<file path="config.mk">
export PLATFORM = ihp-sg13g2
export DESIGN_NAME = regfile_wb
export DESIGN_NICKNAME = d
export VERILOG_FILES = /design/src/rtl/regfile_wb.sv
export SDC_FILE = /design/constraint.sdc
export NUM_CORES = 2
export LEC_CHECK = 0
export BUFFER_PORTS_ARGS = -buffer_cell sg13g2_buf_4
export CAP_MARGIN = 20
export CELL_PAD_IN_SITES_DETAIL_PLACEMENT = 2
export CELL_PAD_IN_SITES_GLOBAL_PLACEMENT = 2
export CORE_MARGIN = 20
export CORE_UTILIZATION = 53
export CTS_BUF_LIST = sg13g2_buf_4
export DETAILED_ROUTE_END_ITERATION = 12
export PLACE_DENSITY_LB_ADDON = 0.12
export SYNTH_ARGS = -nofsm -noshare
export SYNTH_HDL_FRONTEND = slang
export SYNTH_SLANG_ARGS = --single-unit
</file>
<file path="constraint.sdc">
create_clock -name clk -period 2.16 [get_ports clk]
set_input_delay 0.108 -clock clk [delete_from_list [all_inputs] [get_ports clk]]
set_output_delay 0.108 -clock clk [all_outputs]
set_load 0.01 [all_outputs]
</file>
<file path="src/rtl/regfile_wb.sv">
// Thirty-two-entry MIPS register file at the end of the write-back path, with last-write debug capture.
// Optional same-cycle WB->ID bypass is enabled by defining REGFILE_WB_BYPASS_EN.
module regfile_wb (
    input  logic        clk,
    input  logic        clrn,
    input  logic        wregin,
    input  logic [4:0]  RdRtin,
    input  logic [31:0] writedata,
    input  logic [4:0]  rna,
    input  logic [4:0]  rnb,
    output logic [31:0] qa,
    output logic [31:0] qb,
    output logic [4:0]  lastwn,
    output logic [31:0] lastwd,
    output logic [15:0] wcount
);

    // Entry 0 exists only to keep indexing simple; it is never written and never read.
    logic [31:0] regs [0:31];
    logic        commit;

    assign commit = wregin && (RdRtin != 5'd0);

    always_ff @(posedge clk or negedge clrn) begin
        if (!clrn) begin
            for (int i = 0; i < 32; i++) begin
                regs[i] <= '0;
            end
            lastwn <= '0;
            lastwd <= '0;
            wcount <= '0;
        end else if (commit) begin
            regs[RdRtin] <= writedata;
            lastwn       <= RdRtin;
            lastwd       <= writedata;
            wcount       <= wcount + 16'd1;
        end
    end

`ifdef REGFILE_WB_BYPASS_EN
    // Forward the in-flight WB value so ID sees it in the same cycle; commit already excludes r0.
    always_comb begin
        qa = '0;
        qb = '0;
        if (rna != 5'd0) begin
            qa = (commit && (rna == RdRtin)) ? writedata : regs[rna];
        end
        if (rnb != 5'd0) begin
            qb = (commit && (rnb == RdRtin)) ? writedata : regs[rnb];
        end
    end
`else
    always_comb begin
        qa = '0;
        qb = '0;
        if (rna != 5'd0) begin
            qa = regs[rna];
        end
        if (rnb != 5'd0) begin
            qb = regs[rnb];
        end
    end
`endif

endmodule

</file>
==> flow_summary.ini <==
[outcome]
status = finished with violations
violations = max-fanout violations

[finish]
drive_gt1_share_pct = 14.68
area_growth_pct = 9.064
design_area_sq_um = 111600
final_cells = 4742
fillerInstances = 9634
final_nets = 4679
utilization_pct = 58.45

[setup_path]
cp_max_fo = 8
path_cells = dlygate4sd3_1, dlygate4sd3_1, buf_4, nand3_1, nor2_1, buf_4, buf_2, mux2_1
crit_required_ns = 2.71
crit_arrival_ns = 2.59
path_class = in -> reg
cp-end-kind = register
cp-start-kind = primary input
cpPeakStageDelay_ns = 0.55
cp_slowest_cell = nor2_1

[pwr]
power.density_nw_per_um2 = 452.6
peakVddDrop_v = 0.008080
leakagePower_nw = 5725

[floorplan]
n_tap_cell = 0
coreArea_sq_um = 190900
initial_core_util_pct = 53.60
die_width_um = 479.4
dieArea_sq_um = 229800
placementRows = 115
ios = 167
die_h_um = 479.4

[cts]
cts_made_buffers = 237
cts_root_buffer = buf_4
clock_path_buffers = 4
htreeDepth = 5
cts_tree = done
clock-sinks = 1045
clk-insertion-delay-late_ns = 0.68
path_clk_slew_ns = 0.04

[logic_synthesis]
synth_cell_type_count = 32
syn_area_sq_um = 102300
synth_most_common_cell = mux2_1
ys.flop_type = dfrbpq_1
synth.largest_area_cell = dfrbpq_1
synth_common_cells = 1198 x mux2_1, 1045 x dfrbpq_1, 471 x mux4_1
yosysWarnings = 1
ys_seq_area_share_pct = 50.03
yosysTopAreaCellShare_pct = 50.03
syn_area_per_cell_sq_um = 27.11
syn_nets = 3825
ys_ff_latch = 1045
yosys-top-cells-area = dfrbpq_1 50%, mux2_1 21%, mux4_1 18%
synthCells = 3775

[run]
drv_cap = 0

[global_routing]
grt_overflow = 0
grt_pass1_wl_um = 386900
antenna_found_initial = 1
grt_max_degree = 17
grt_usage_pct = 15.09
first_global_vias = 40780

[routing]
drt-metal2-wl_um = 144200
via_count = 38330
dr.max_layer_used = Metal5
route.detailed.drc = 0
wl_metal4_um = 9101
drtIter0Drc = 2142
firstDrtPassIters = 5
post_drt_via_cell_ratio = 8.084
postRouteAntennaNets = 0
avgRoutedWirePerCell_um = 58.06
routed-wl-metal3_um = 121500
wirelength_um = 275300

[timing]
finClkSkew_ns = 0.008541
post-route-period-util_pct = 94.48
slew_headroom_pct = 66.00
finalHoldViolCount = 0
finalCriticalPeriod_ns = 2.041
drv_slew = 0
finalSetupViolCount = 0
fmax_mhz = 490.0
tns_ns = 0
hold_ws_ns = 0.1058
drv_fanout = 2
worst_pin_slew_ns = 0.8526
rsz0062_at_grt = false

[placement]
place_area_sq_um = 106000
gp_congestion = 0.5015
io_buffers = 166
placed_cells = 4306
dp_hpwl_um = 203000

[min_path]
hold_path.class = in -> reg
kinds of logic (layout without fill, tap and decap cells):
group	count (synthesis)	count (layout)	synth area share (%)
AND/OR/NAND/NOR	295	295	2.394
flip-flops	1045	1045	50.03
other	0	2	0
XOR/XNOR	16	16	0.2270
multiplexers	1669	1669	38.78
AO/OA/AOI/OAI	251	251	2.763
buffers and inverters	499	1464	5.802
stage by stage:
stage,worst slack [ns],total power [mW]
5_1_grt,0.005919,51.91
6_report,0.1191,50.51
3_3_place_gp,0.1247,40.47
3_5_place_dp,0.09238,41.01
4_1_cts,0.08355,50.20
2_1_floorplan,0.9883,38.00
worst max-delay path, delay by kind of cell:
| kind | cells | cell delay, ns |
|---|---|---|
| simple gates | 2 | 0.88 |
| mux | 1 | 0.21 |
| buf+inv | 5 | 1.36 |
power by group:
| group | switching [mW] | internal, mW |
|---|---|---|
| registers | 2.09 | 30.9 |
| clock network | 5.22 | 4.29 |
| logic | 3.13 | 4.89 |
registers in the layout, indices dropped and copies added, names as in the netlist:
| name | count |
|---|---|
| regs | 992 |
| lastwd | 32 |
| wcount | 16 |
| lastwn | 5 |
layer usage:
metal / GRT usage, % / vias up
Metal1: - / 17510
Metal2: 36.90 / 19850
Metal3: 23.91 / 959
Metal4: 0.7606 / 19
Metal5: 0.07348 / -
placed cells by master (no fill, tap or decap), types with 4 or more instances in the layout:
cell / count
nor2b_1: 38
inv_1: 92
nor2_1: 60
buf_2: 182
a221oi_1: 67
nand2b_1: 24
o21ai_1: 59
nand3b_1: 5
nand2_1: 111
dlygate4sd3_1: 84
nor3_1: 4
a22oi_1: 96
nand4_1: 4
xor2_1: 4
dfrbpq_1: 1043
mux4_1: 471
a21oi_1: 25
nor4_1: 9
a21o_1: 4
or2_1: 8
buf_4: 447
inv_2: 31
mux2_1: 1198
xnor2_1: 12
and2_1: 18
buf_1: 601
nand3_1: 6
buf_8: 24
worst paths after layout:
check,from,end,slack [ns],cells after the start
max in group asynchronous,clrn,regs[819]$_DFFE_PN0P_,1.16,7
min in group asynchronous,clrn,regs[334]$_DFFE_PN0P_,0.23,4
hold / removal,writedata[3],regs[3]$_DFFE_PN0P_,0.11,4
setup / recovery,RdRtin[1],regs[642]$_DFFE_PN0P_,0.12,8
setup reg to reg,wcount[1]$_DFFE_PN0P_,wcount[15]$_DFFE_PN0P_,0.92,6
hold reg to reg,wcount[15]$_DFFE_PN0P_,wcount[15]$_DFFE_PN0P_,0.28,1
layout make-up:
class / instances / area [sq um] / area share, %
Timing Repair Buffer: 1097 / 10940 / 9.804
Sequential cell: 1045 / 51200 / 45.88
Multi-Input combinational cell: 2231 / 45190 / 40.50
Clock buffer: 241 / 3498 / 3.135
Inverter: 17 / 92.53 / 0.08292
Clock inverter: 109 / 665.9 / 0.5967
Antenna cell: 2 / 10.89 / 0.009755
what timing repair did:
| item | in CTS | in global routing |
|---|---|---|
| setup buffers | 0 | 0 |
| hold endpoints to repair | 947 | 23 |
| resized for setup | 0 | 3 |
| setup endpoints to repair | 0 | 2 |
| hold buffers | 76 | 8 |
No activity file was read; power rests on OpenSTA's default activity.
